<file path="src/rtl/scc_run_controller.sv">
// scc_run_controller: sequences reset, run and stop of the SCC core, counting run cycles
// and folding the instruction/data buses into a 32-bit signature.
`default_nettype none

module scc_run_controller #(
    parameter int RST_CYCLES = 3,
    parameter int MAX_CYCLES = 15,
    parameter int CNT_W      = 16
) (
    input  logic             clk,
    input  logic             rst,
    input  logic             start_i,
    input  logic             abort_i,
    input  logic             core_halt_f_i,
    input  logic [1:0]       core_err_bits_i,
    input  logic [31:0]      core_instr_v_i,
    input  logic [31:0]      core_dmem_v_i,
    output logic             core_rst_o,
    output logic             core_clk_en_o,
    output logic             busy_o,
    output logic             done_o,
    output logic [1:0]       status_o,
    output logic [CNT_W-1:0] cycle_count_o,
    output logic [31:0]      signature_o
);

    localparam int RW = (RST_CYCLES > 1) ? $clog2(RST_CYCLES + 1) : 1;

    localparam logic [RW-1:0]    C_RST_LAST = RW'(RST_CYCLES - 1);
    localparam logic [CNT_W:0]   C_MAX      = (CNT_W + 1)'(MAX_CYCLES);
    localparam logic [1:0]       ST_NONE    = 2'b00;
    localparam logic [1:0]       ST_HALT    = 2'b01;
    localparam logic [1:0]       ST_ERR     = 2'b10;
    localparam logic [1:0]       ST_TMO     = 2'b11;

    typedef enum logic [1:0] {
        S_IDLE  = 2'd0,
        S_RESET = 2'd1,
        S_RUN   = 2'd2,
        S_DONE  = 2'd3
    } state_t;

    state_t           state_q, state_d;
    logic [RW-1:0]    rst_cnt_q, rst_cnt_d;
    logic [CNT_W-1:0] cnt_q, cnt_d;
    logic [31:0]      sig_q, sig_d;
    logic [1:0]       status_q, status_d;
    logic             core_rst_q, core_clk_en_q, busy_q, done_q;

    logic [CNT_W:0]   w_cnt_inc;
    assign w_cnt_inc = {1'b0, cnt_q} + (CNT_W + 1)'(1);

    always_comb begin
        state_d   = state_q;
        rst_cnt_d = rst_cnt_q;
        cnt_d     = cnt_q;
        sig_d     = sig_q;
        status_d  = status_q;
        if (abort_i) begin
            state_d = S_IDLE;
        end else begin
            case (state_q)
                S_IDLE, S_DONE: begin
                    if (start_i) begin
                        state_d   = S_RESET;
                        rst_cnt_d = '0;
                        cnt_d     = '0;
                        sig_d     = '0;
                        status_d  = ST_NONE;
                    end
                end
                S_RESET: begin
                    if (rst_cnt_q == C_RST_LAST) begin
                        state_d = S_RUN;
                    end else begin
                        rst_cnt_d = rst_cnt_q + RW'(1);
                    end
                end
                S_RUN: begin
                    // Unlimited runs saturate; bounded runs exit before wrapping.
                    if (MAX_CYCLES == 0 && (&cnt_q)) begin
                        cnt_d = cnt_q;
                    end else begin
                        cnt_d = w_cnt_inc[CNT_W-1:0];
                    end
                    sig_d = {sig_q[30:0], sig_q[31]} ^ core_instr_v_i ^ core_dmem_v_i;
                    if (core_err_bits_i != 2'b00) begin
                        state_d  = S_DONE;
                        status_d = ST_ERR;
                    end else if (core_halt_f_i) begin
                        state_d  = S_DONE;
                        status_d = ST_HALT;
                    end else if (MAX_CYCLES != 0 && w_cnt_inc == C_MAX) begin
                        state_d  = S_DONE;
                        status_d = ST_TMO;
                    end
                end
                default: state_d = S_IDLE;
            endcase
        end
    end

    // Outputs are decoded from the next state so they are registered yet still Moore.
    always_ff @(posedge clk or posedge rst) begin
        if (rst) begin
            state_q       <= S_IDLE;
            rst_cnt_q     <= '0;
            cnt_q         <= '0;
            sig_q         <= '0;
            status_q      <= ST_NONE;
            core_rst_q    <= 1'b1;
            core_clk_en_q <= 1'b0;
            busy_q        <= 1'b0;
            done_q        <= 1'b0;
        end else begin
            state_q       <= state_d;
            rst_cnt_q     <= rst_cnt_d;
            cnt_q         <= cnt_d;
            sig_q         <= sig_d;
            status_q      <= status_d;
            core_rst_q    <= (state_d == S_IDLE) || (state_d == S_RESET);
            core_clk_en_q <= (state_d == S_RESET) || (state_d == S_RUN);
            busy_q        <= (state_d == S_RESET) || (state_d == S_RUN);
            done_q        <= (state_d == S_DONE);
        end
    end

    assign core_rst_o    = core_rst_q;
    assign core_clk_en_o = core_clk_en_q;
    assign busy_o        = busy_q;
    assign done_o        = done_q;
    assign status_o      = status_q;
    assign cycle_count_o = cnt_q;
    assign signature_o   = sig_q;

endmodule

`default_nettype wire

</file>
<file path="config.mk">
export PLATFORM = asap7
export DESIGN_NAME = scc_run_controller
export DESIGN_NICKNAME = d
export VERILOG_FILES = /design/src/rtl/scc_run_controller.sv
export SDC_FILE = /design/constraint.sdc
export NUM_CORES = 1
export LEC_CHECK = 0
export ABC_AREA = 1
export BUFFER_PORTS_ARGS = -buffer_cell BUFx2_ASAP7_75t_R
export CAP_MARGIN = 20
export CORE_MARGIN = 1.2
export CORE_UTILIZATION = 54
export CORNER = TC
export CTS_CLUSTER_SIZE = 8
export DETAILED_ROUTE_END_ITERATION = 10
export PLACE_DENSITY = 0.82
export SLEW_MARGIN = 30
export SYNTH_ARGS = -nofsm -noshare
export SYNTH_HDL_FRONTEND = slang
export SYNTH_SLANG_ARGS = --single-unit
</file>
<file path="constraint.sdc">
# times in ps, capacitances in fF
create_clock -name clk -period 411 [get_ports clk]
set_clock_uncertainty 20 [all_clocks]
set_input_delay 0 -clock clk [delete_from_list [all_inputs] [get_ports clk]]
set_output_delay 0 -clock clk [all_outputs]
set_load 2 [all_outputs]
</file>
[Word-level counts from Yosys, hierarchy flattened]
Cells that the tools add are included.
Word-level totals
  bits in registers: 57
  bits of input ports: 71
  output and inout bits: 54
  logic and storage cells: 53
Operators by class
  $add $sub $neg: 2
  equal/unequal tests: 11
  muxes and demuxes: 18
  bitwise operators: 3
  reductions and logical operators: 11
Operators with widths (count)
  $pmux 32 s2: 1
  $xor 32x32->32: 2
  $mux 32: 1
  $pmux 16 s2: 1
  $mux 2: 11
  $add 16x1->17 const B: 1
  $eq 17x4->1 const B: 1
  $mux 16: 1
  $eq 2x2->1 const B: 5
  $pmux 2 s2: 2
  $reduce_and 4->1: 2
  $pmux 2 s3: 1
  $reduce_bool 2->1: 3
  $eq 2x1->1 const B: 2
  $logic_not 2->1: 2
  $ne 2x2->1 const B: 2
  $ne 4x4->1 const B: 1
  $reduce_and 3->1: 1
  $add 2x1->2 const B: 1
  $logic_or 1x1->1: 2
  $reduce_or 2->1: 1
  $not 1->1: 1

[Depth between registers and ports, before layout]
Gate-level depths: netlist (run 1).
  depth after elaboration: 9
  depth in mapped cells: 12
  gate-level depth less buffers: 12

[Worst setup path before layout (run 1)]
No wires, ideal clock.
  kind: reg2reg
  start: reg cnt_q[1] (netlist: cycle_count_o[1])
  end: reg status_q[1] (netlist: status_o[1])
  arrival time: 301.8 ps
  setup slack: 66.6 ps
  stages on the path, launching flop included: 13
  buffers on the path: 0
  period minus slack after synthesis: 344.4 ps
  cells stage by stage: DFFASRHQNx1 NOR2x2 NAND2x2 NOR2x2 NAND2x1 NAND2x1 NAND2x2 INVx2 NAND2x1 NOR2x1 AOI21x1 OAI21x1 NAND2x1
On the way
  cells in the longest elaborated chain, start to end: 4
RTL lines
  start, declared: RTL line 45  | logic [CNT_W-1:0] cnt_q, cnt_d;
  start signal, assigned: RTL line 118  | cnt_q <= cnt_d;
  $add 16x1->17: RTL line 51  | assign w_cnt_inc = {1'b0, cnt_q} + (CNT_W + 1)'(1);
  $eq 17x4->1: RTL line 93  | end else if (MAX_CYCLES != 0 && w_cnt_inc == C_MAX) begin
  $ne 4x4->1 (no source line)
  $reduce_and 4->1 (no source line)
  end signal, assigned: RTL line 120  | status_q <= status_d;
  end, declared: RTL line 47  | logic [1:0] status_q, status_d;
Every way passes these cells.
A chain may end at the register's enable or synchronous reset.

[Worst setup path in the final report (run 1)]
Ends and elaborated chain as after synthesis.

==> metrics.md, run 1 <==
| Metric | Value |
|---|---|
| Top cell by count, worst path | NAND2x1 |
| Number of diodes | 0 |
| Clock slew seen by the registers of the worst setup and hold paths | 30 ps |
| Clock buffer depth | 2 |
| R2r startpoint | cycle_count_o[1] |
| Avg Cell Area, Syn | 0.121 um^2 |
| Placed insts | 721 |
| # clock sinks | 57 |
| Fmax | 2.69 GHz |
| Max cap viols | 0 |
| Iteration-0 DRC Markers | 65 |
| Final hold viol count | 0 |
| Post-Layout Cell Count | 855 |
| Die width | 12.7 um |
| Post-Route WL | 1.52 mm |
| Number of global-route vias before repair | 5261 |
| Dpl cell area | 70.7 um^2 |
| Worst path max stage delay | 88 ps |
| WHS Path Cells | 6 |
| M4 GRT Util | 0.0289 |
| Hold endpoint | status_o[1] |
| Kind of cell adding the most delay to the critical path | simple AND/OR/NAND/NOR gates |
| Placer Congestion | 0.551 |
| Leak | 69.1 nW |
| # rows | 37 |
| Hold_sp | core_err_bits_i[0] |
| Share of layout cells above drive strength 1 | 0.487 |
| Post-route minimum period | 372 ps |
| DR vias | 5302 |
| CP Launch Type | flop |
| CTS tree | done |
| Period Utilization, post-route | 0.906 |
| Starting Density | 0.563 |
| Final Setup Violations | 0 |
| Crit. End Element | flop |
| Bufs and invs on worst path | 1 |
| CTS-repair resized insts | 0 |
| Layout area overhead | 40.6% |
| Min-Delay Path Class | input port to flop |
| Crit path arrival time | 396 ps |
| Final #Nets | 847 |
| H-tree Lvls | 3 |
| Worst Reg2Reg Path Length in Cells | 12 |
| Clk root buf | BUFx2 |
| Pin count of the biggest net entering global routing | 38 |
| PortBufs | 124 |
| Power per Cell Area | 4260 nW/um^2 |
| Worst path required time | 435 ps |
| CTS buffer count | 9 |
| Final max-slew violation count | 0 |
| Mapped Cells | 476 |
| Most frequent cells in the layout | 253 x BUFx2, 143 x INVx1, 57 x DFFASRHQNx1, 57 x TIEHIx1, 39 x AO21x1 |
| Critical path, cell by cell | NOR2x2 > NAND2x2 > NOR2x2 > NAND2x1 > NAND2x1 > NAND2x2 > INVx2 > NAND2x1 > NOR2x1 > AOI21x1 > OAI21x1 > NAND2x1 |
| Setup TNS | 0 ps |
| Final Cell Area | 81.1 um^2 |
| Post-route DRC | 0 |
| WL/cell | 1.78 um |
| Cell area after synthesis | 57.7 um^2 |
| Post-route ant nets | 0 |
| Post-synthesis sequential area ratio | 0.375 |
| Detailed placement HPWL | 1.02 mm |
| Synthesized flop and latch total | 57 |
| Worst-path maximum fanout | 7 |
| M3 Track Usage GR | 0.248 |
| CP Class | flop to flop |
| Status | finished, final reports clean |
| Yosys top cell by area | DFFASRHQNx1 |
| Core ar. | 102 um^2 |
| Die area | 162 um^2 |
| M2 Use GR | 0.241 |
| Crit path depth | 12 |
| Die Ht | 12.7 um |
| Relative slew slack | 0.450 |
| Total gr overflow | 0 |
| Flop-to-flop setup slack | 39 ps |
| RSZ-0062 raised after global routing | false |
| I/O Pins | 125 |
| Clock Latency Late Sink | 62 ps |
| First-pass GRT wire length | 2.47 mm |
| CP max stage cell | DFFASRHQNx1 |
| Layout fillers | 449 |
| Worst-Margin Slew | 176 ps |
| DRT Pass-1 Iters | 4 |
| Vias/cell | 6.20 |
| Synth top area share | 0.375 |
| Grt peak-use layer | M3 |
| Commonest non-fill, non-tap cell in the layout | BUFx2 |
| Gr usage total | 0.115 |
| IR drop worst, VDD | 0.00192 V |
| Yosys cell types | 26 |
| Worst reg2reg endpoint | status_o[1] |
| Synth top area cells | DFFASRHQNx1 37%, INVx1 11%, XOR2x2 9.7% |
| Syn. warnings | 1 |
[worst max-delay path by stage]
| stage | start | end | slack (ps) |
|---|---|---|---|
| 2_1_floorplan | cycle_count_o[1] | status_o[1] | 67 |
| 3_3_place_gp | cycle_count_o[1] | status_o[1] | 53 |
| 3_5_place_dp | cycle_count_o[1] | status_o[1] | 46 |
| 4_1_cts | cycle_count_o[1] | busy_o | 39 |
| 5_1_grt | cycle_count_o[1] | status_o[1] | 25 |
| 6_report | cycle_count_o[1] | status_o[1] | 39 |
[cell usage after synthesis]
cell type / count
DFFASRHQNx1: 57
NOR2x2: 4
OA21x2: 36
AND2x4: 1
BUFx2: 13
OAI22x1: 1
AO22x1: 5
OA211x2: 32
AND4x1: 1
BUFx6f: 1
NAND2x1: 24
AND2x2: 3
NOR2x1: 36
AO32x1: 7
AO21x1: 39
INVx2: 2
NAND3x1: 4
TIEHIx1: 1
INVx1: 144
NOR3x1: 3
NAND2x2: 2
OAI21x1: 10
AOI21x1: 8
XOR2x2: 35
AND3x1: 6
OR2x2: 1
[worst reg2reg max path: cells and delay by family, from the launching register on]
kind	cells	stage delay, ps
flops	1	88
simple gates	9	193
compound gates	2	45
buf+inv	1	9
[metrics by stage]
stage                     hold slack, ps  utilization  power, W  setup slack, ps
after global routing                1.08        0.791  0.000356             25.3
after global placement              22.9        0.690  0.000198             53.0
after detailed placement            23.7        0.690  0.000200             45.7
final                               3.39        0.791  0.000346             38.8
after CTS                          0.194        0.791  0.000344             39.2
after floorplan                    -3.35            -  0.000173             66.6
[metal layers]
layer  routed length, um  up-vias
M1                     -     2018
M2                   503     2779
M3                   765      433
M4                   176       72
M5                    78        0
M6                     0        0
M7                     0        -
[cells by family (layout without fill, tap and decap cells)]
family          Yosys count  count (layout)  synth area share
compound gates          138             138             0.252
xor+xnor                 35              35            0.0973
buf+inv                 160             409             0.130
flops                    57              57             0.375
other cells               1              57          0.000758
simple gates             85              85             0.145
[what timing repair did]
action / CTS / global route
setup buffers: 0 / 0
hold buffers: 118 / 0
endpoints found under the hold margin: 92 / 0
[power breakdown]
part | leakage [nW] | internal [W] | switching, W
clock | 2.15 | 0.0000730 | 0.0000602
sequential | 8.20 | 0.000105 | 0.00000730
combinational | 58.7 | 0.0000487 | 0.0000511
[layout make-up]
| cell class | instances | area (um^2) | area share |
|---|---|---|---|
| tap | 74 | 2.16 | 0.0266 |
| multi-input combinational | 258 | 28.5 | 0.352 |
| timing repair buffer | 247 | 18.1 | 0.224 |
| tie | 57 | 2.49 | 0.0307 |
| clock buffer | 16 | 1.76 | 0.0218 |
| inverter | 146 | 6.43 | 0.0793 |
| sequential | 57 | 21.6 | 0.266 |
[sequential cells by signal (all words and copies together), names as in the netlist]
signal / count
signature_o: 32
cycle_count_o: 16
rst_cnt_q: 2
state_q: 2
status_o: 2
busy_o: 1
core_rst_o: 1
done_o: 1
No activity file was read; power rests on OpenSTA's default activity.
==> inputs of run 2 (changes only) <==
Settings changed: REMOVE_ABC_BUFFERS from default to 1.
==> run 2 against run 1 <==
  * Final cell count up 0.35%
  * Hold slack worse by 0.90 ps
  * Setup slack worse by 3.3 ps
  * Maximum frequency down 0.87%
  * Combinational power about the same
  * Design area up 0.14%
  * Sequential share of layout area about the same
  * Wire length down 2.4%
  * Sequential power about the same
  * Critical path depth up 1
  * Non-clock buffer count up 3
  * Highest routed layer unchanged
==> metrics.md, run 2 (synthesis gave the netlist of run 1 again) <==
| Metric | Value |
|---|---|
| Status | finished, final reports clean |
| Fmax | 2.66 GHz (-0.87%) |
| Kind of cell adding the most delay to the critical path | simple AND/OR/NAND/NOR gates |
| Pin count of the biggest net entering global routing | 38 (unchanged) |
| Number of diodes | 0 (unchanged) |
| Worst Reg2Reg Path Length in Cells | 13 (+1) |
| Worst-Margin Slew | 146 ps (-30.4 ps) |
| Min-Delay Path Class | input port to flop |
| PortBufs | 124 (unchanged) |
| R2r startpoint | cycle_count_o[1] |
| # clock sinks | 57 (unchanged) |
| Post-route ant nets | 0 (unchanged) |
| Layout area overhead | 40.8% |
| IR drop worst, VDD | 0.00247 V (+29%) |
| I/O Pins | 125 (unchanged) |
| Post-Route WL | 1.49 mm (-2.4%) |
| Placer Congestion | 0.539 (-2.1%) |
| Power per Cell Area | 4100 nW/um^2 (-3.8%) |
| WL/cell | 1.73 um (-2.7%) |
| DR vias | 5319 (+0.32%) |
| Crit. End Element | flop |
| Crit path depth | 13 (+1) |
| Relative slew slack | 0.545 (+0.0951) |
| # rows | 37 (unchanged) |
| Final Setup Violations | 0 (unchanged) |
| Placed insts | 722 (+0.14%) |
| Worst path max stage delay | 86 ps (about the same) |
| CTS tree | done |
| Period Utilization, post-route | 0.914 (+0.00796) |
| Number of global-route vias before repair | 5336 (+1.4%) |
| Crit. Startpoint | cycle_count_o[1] |
| Worst-path maximum fanout | 7 (unchanged) |
| Min Hold Slack | 2.49 ps (-0.901 ps) |
| Die width | 12.7 um (unchanged) |
| Place WS | 46.8 ps (+1.10 ps) |
| Flop-to-flop setup slack | 36 ps (-3 ps) |
| Most frequent cells in the layout | 255 x BUFx2, 143 x INVx1, 57 x DFFASRHQNx1, 57 x TIEHIx1, 39 x AO21x1 |
| Vias/cell | 6.20 (about the same) |
| Detailed placement HPWL | 1.01 mm (-1.3%) |
| CP Class | flop to flop |
| Total gr overflow | 0 (unchanged) |
| Die Ht | 12.7 um (unchanged) |
| Final hold viol count | 0 (unchanged) |
| Die area | 162 um^2 (unchanged) |
| Layout fillers | 475 (+5.8%) |
| Clock Latency Late Sink | 63 ps (about the same) |
| Post-route DRC | 0 (unchanged) |
| Clk root buf | BUFx2 |
| First-pass GRT wire length | 2.42 mm (-1.9%) |
| Final #Nets | 850 (+0.35%) |
| Iteration-0 DRC Markers | 92 (+42%) |
| Max FFs per register | 32 (unchanged) |
| Clock buffer depth | 2 (unchanged) |
| Worst reg2reg endpoint | done_o |
| Leak | 69.2 nW (+0.18%) |
| H-tree Lvls | 3 (unchanged) |
| End of the critical path | done_o |
| Final max-slew violation count | 0 (unchanged) |
| CP max stage cell | DFFASRHQNx1 |
| Core ar. | 102 um^2 (unchanged) |
| CTS-repair resized insts | 0 (unchanged) |
| Commonest non-fill, non-tap cell in the layout | BUFx2 |
| Max cap viols | 0 (unchanged) |
| Share of layout cells above drive strength 1 | 0.489 (+0.00196) |
| Worst path required time | 451 ps (+16 ps) |
| DRT Pass-1 Iters | 4 (unchanged) |
| Final core occ | 0.792 (+0.00114) |
| Bufs and invs on worst path | 2 (+1) |
| Final setup margin | 35.5 ps (-3.27 ps) |
| Post-route minimum period | 375 ps (+3.27 ps) |
| CTS buffer count | 9 (unchanged) |
| Gr usage total | 0.115 (-0.000525) |
| RSZ-0062 raised after global routing | false |
| CP Launch Type | flop |
| Critical path, cell by cell | NOR2x2 > NAND2x2 > NOR2x2 > NAND2x1 > NAND2x1 > NAND2x2 > INVx2 > NAND2x1 > NOR2x1 > AOI21x1 > NOR2x2 > BUFx2 > AND2x4 |
| Post-Layout Cell Count | 858 (+0.35%) |
| Crit path arrival time | 415 ps (+19 ps) |
| Clock slew seen by the registers of the worst setup and hold paths | 30 ps (about the same) |
| Starting Density | 0.563 (unchanged) |
## run 2: worst reg2reg max path: stages (launching register included)
cell and delay, ps:
DFFASRHQNx1 86, NOR2x2 27, NAND2x2 36, NOR2x2 33, NAND2x1 23, NAND2x1 17, NAND2x2 16, INVx2 9
NAND2x1 12, NOR2x1 13, AOI21x1 28, NOR2x2 14, BUFx2 22, AND2x4 18
## run 2: worst min-delay path by stage
stage,to,start,slack [ps],cells after the start
3_3_place_gp,signature_o[9],rst,21,2
2_1_floorplan,state_q[1],abort_i,-5,2
6_report,status_o[1],core_err_bits_i[0],2,6
4_1_cts,busy_o,start_i,1,7
5_1_grt,status_o[1],core_err_bits_i[0],0.2,6
3_5_place_dp,signature_o[9],rst,21,2
## run 2: through the flow
step / setup TNS (ps) / power [W] / cell area [um^2]
2_1_floorplan: -1911 / 0.000170 / 59.0
3_3_place_gp: 0 / 0.000198 / 70.9
3_5_place_dp: 0 / 0.000200 / 70.9
4_1_cts: 0 / 0.000332 / 81.2
5_1_grt: 0 / 0.000344 / 81.2
6_report: 0 / 0.000333 / 81.2
## run 2: timing repair
action,CTS,global route
setup buffers,0,0
hold endpoints to repair,88,0
hold buffers,120,0
## run 2: area by class of cell
type	count	area, um^2	share of cell area
inverter	146	6.43	0.0792
clock inverter	1	0.0875	0.00108
sequential	57	21.6	0.266
timing repair buffer	250	18.4	0.227
clock buffer	15	1.50	0.0185
tie	57	2.49	0.0307
tap	74	2.16	0.0266
multi-input combinational	258	28.5	0.351
## run 2: per-layer routing
| metal | vias up | GRT usage | share of wire | wire, um |
|---|---|---|---|---|
| M2 | 2786 | 0.222 | 0.30 | 449 |
| M6 | 0 | 0 | 0 | 0 |
| M4 | 78 | 0.0413 | 0.13 | 194 |
| M3 | 431 | 0.252 | 0.52 | 771 |
| M7 | - | 0 | 0 | 0 |
| M5 | 0 | 0.0420 | 0.049 | 73 |
| M1 | 2024 | - | - | - |
## run 2: where the power goes
part | leakage (nW) | internal [W] | switching, W | total, W
Combinational | 59.2 | 0.0000494 | 0.0000505 | 0.000100
Clock | 1.81 | 0.0000599 | 0.0000602 | 0.000120
Sequential | 8.20 | 0.000105 | 0.00000757 | 0.000113
Total | 69.2 | 0.000215 | 0.000118 | 0.000333
==> inputs of run 3 (changes only) <==
Settings changed: CORE_UTILIZATION 54 to 55, CTS_BUF_LIST from default to BUFx4_ASAP7_75t_R BUFx8_ASAP7_75t_R, PLACE_DENSITY 0.82 to 0.84.
==> run 3 against run 2 <==
  * Final cell count down 0.12%
  * Maximum frequency down 1.1%
  * Critical path depth down 2
  * Die area down 1.5%
  * Clock power about the same
  * Total power up 1.1%
  * Largest cell class unchanged
==> metrics.md, run 3 (synthesis gave the netlist of run 1 again) <==
| Metric | Value |
|---|---|
| Setup bufs post-CTS | 0 (unchanged) |
| Grt peak-use layer | M3 |
| Worst-path maximum fanout | 20 (+13) |
| DR vias | 5256 (-1.2%) |
| Gr usage total | 0.113 (-0.00132) |
| Min-Delay Path Class | input port to async pin |
| M2 Use GR | 0.213 (-0.00840) |
| Commonest non-fill, non-tap cell in the layout | BUFx2 |
| Total gr overflow | 0 (unchanged) |
| Period Utilization, post-route | 0.923 (+0.00992) |
| Clk root buf | BUFx4 |
| Post-route DRC | 0 (unchanged) |
| # clock sinks | 57 (unchanged) |
| Final Setup Violations | 0 (unchanged) |
| Worst path required time | 435 ps (-16 ps) |
| Flop-to-flop setup slack | 31 ps (-4 ps) |
| CP Class | flop to flop |
| Power per Cell Area | 4150 nW/um^2 (+1.3%) |
| Leak | 68.9 nW (-0.43%) |
| Placed insts | 723 (+0.14%) |
| PortBufs | 124 (unchanged) |
| Die area | 160 um^2 (-1.5%) |
| Post-Layout Cell Count | 857 (-0.12%) |
| DRT Pass-1 Iters | 4 (unchanged) |
| Max cap viols | 0 (unchanged) |
| Max FFs per register | 32 (unchanged) |
| CP Launch Type | flop |
| Iteration-0 DRC Markers | 70 (-24%) |
| Final core occ | 0.799 (+0.00699) |
| Worst-Margin Slew | 134 ps (-11.3 ps) |
| CTS buffer count | 9 (unchanged) |
| Most frequent cells in the layout | 242 x BUFx2, 143 x INVx1, 57 x DFFASRHQNx1, 57 x TIEHIx1, 39 x AO21x1 |
| Clock buffer depth | 2 (unchanged) |
| Crit path arrival time | 404 ps (-12 ps) |
| Post-route minimum period | 380 ps (+4.08 ps) |
| M4 GRT Util | 0.0597 (+0.0184) |
| First-pass GRT wire length | 2.38 mm (-1.6%) |
| Clock slew seen by the registers of the worst setup and hold paths | 20 ps (-9 ps) |
| Worst reg2reg endpoint | status_o[0] |
| Clock Latency Late Sink | 62 ps (about the same) |
| Final setup margin | 31.5 ps (-4.08 ps) |
| Final max-slew violation count | 0 (unchanged) |
| Relative slew slack | 0.580 (+0.0354) |
| Status | finished, final reports clean |
| Crit. End Element | flop |
| Post-Route WL | 1.47 mm (-1.0%) |
| Vias/cell | 6.13 (-1.1%) |
| Final hold viol count | 0 (unchanged) |
| Post-route ant nets | 0 (unchanged) |
| Pin count of the biggest net entering global routing | 32 (-16%) |
| Final #Nets | 849 (-0.12%) |
| Power, Total | 0.000337 W (+1.1%) |
| Number of global-route vias before repair | 5218 (-2.2%) |
| Die width | 12.6 um (-0.74%) |
| Fmax | 2.63 GHz (-1.1%) |
| IR drop worst, VDD | 0.00246 V (-0.32%) |
| Layout area overhead | 40.6% |
| Layout fillers | 456 (-4.0%) |
| I/O Pins | 125 (unchanged) |
| # rows | 37 (unchanged) |
| WL/cell | 1.72 um (-0.89%) |
| Die Ht | 12.6 um (-0.74%) |
| H-tree Lvls | 3 (unchanged) |
| CTS tree | done |
| Hold buffers post-CTS | 118 (-1.7%) |
| CTS-repair resized insts | 0 (unchanged) |
| R2r startpoint | state_q[1] |
| M3 Track Usage GR | 0.242 (-0.0100) |
| Share of layout cells above drive strength 1 | 0.488 (-0.000653) |
| Place WS | 45.5 ps (-1.34 ps) |
| Detailed placement HPWL | 1.03 mm (+1.8%) |
| Min Hold Slack | 3.83 ps (+1.34 ps) |
| Worst Reg2Reg Path Length in Cells | 11 (-2) |
| Placer Congestion | 0.564 (+4.7%) |
| Core ar. | 101 um^2 (-1.1%) |
| Number of diodes | 0 (unchanged) |
| Starting Density | 0.569 (+0.00599) |
| RSZ-0062 raised after global routing | false |
## run 3: through the flow
| step | setup TNS (ps) | area (um^2) |
|---|---|---|
| floorplan | -1911 | 59.0 |
| global placement | 0 | 70.9 |
| detailed placement | 0 | 70.9 |
| CTS | 0 | 81.1 |
| global route | 0 | 81.1 |
| finish | 0 | 81.1 |
## run 3: critical path, stage by stage, from the launching register on
cell         delay [ps]
DFFASRHQNx1          67
INVx1                27
NOR2x1               29
NOR2x1               15
AO21x1               26
NOR2x1               40
INVx1                26
BUFx3                40
NOR2x1               16
BUFx2                22
AOI21x1              11
BUFx2                19
## run 3: cell type report
cell class                 instances  area (um^2)  share of cell area
multi-input combinational        258         28.5               0.352
sequential                        57         21.6               0.266
timing repair buffer             249         18.3               0.225
inverter                         146         6.43              0.0793
tie                               57         2.49              0.0307
tap                               74         2.16              0.0266
clock buffer                      11         1.27              0.0156
clock inverter                     5        0.350             0.00432
## run 3: how the worst max path moves through the flow
stage	start	end	slack [ps]	cells after the start
6_report	state_q[1]	status_o[0]	31	11
5_1_grt	state_q[1]	status_o[0]	19	11
4_1_cts	state_q[1]	status_o[0]	38	11
3_5_place_dp	cycle_count_o[1]	status_o[1]	45	12
3_3_place_gp	cycle_count_o[1]	status_o[1]	53	12
2_1_floorplan	state_q[1]	cycle_count_o[4]	-61	8
## run 3: metal layers
| layer | vias to the layer above | wire (um) |
|---|---|---|
| M1 | 2022 | - |
| M2 | 2717 | 442 |
| M3 | 426 | 747 |
| M4 | 91 | 212 |
| M5 | 0 | 70 |
| M6 | 0 | 0 |
| M7 | - | 0 |
## run 3: power by group
part | total, W | internal [W] | switching [W]
sequential | 0.000113 | 0.000106 | 0.00000765
combinational | 0.000100 | 0.0000496 | 0.0000505
clock | 0.000123 | 0.0000596 | 0.0000637
total | 0.000337 | 0.000215 | 0.000122
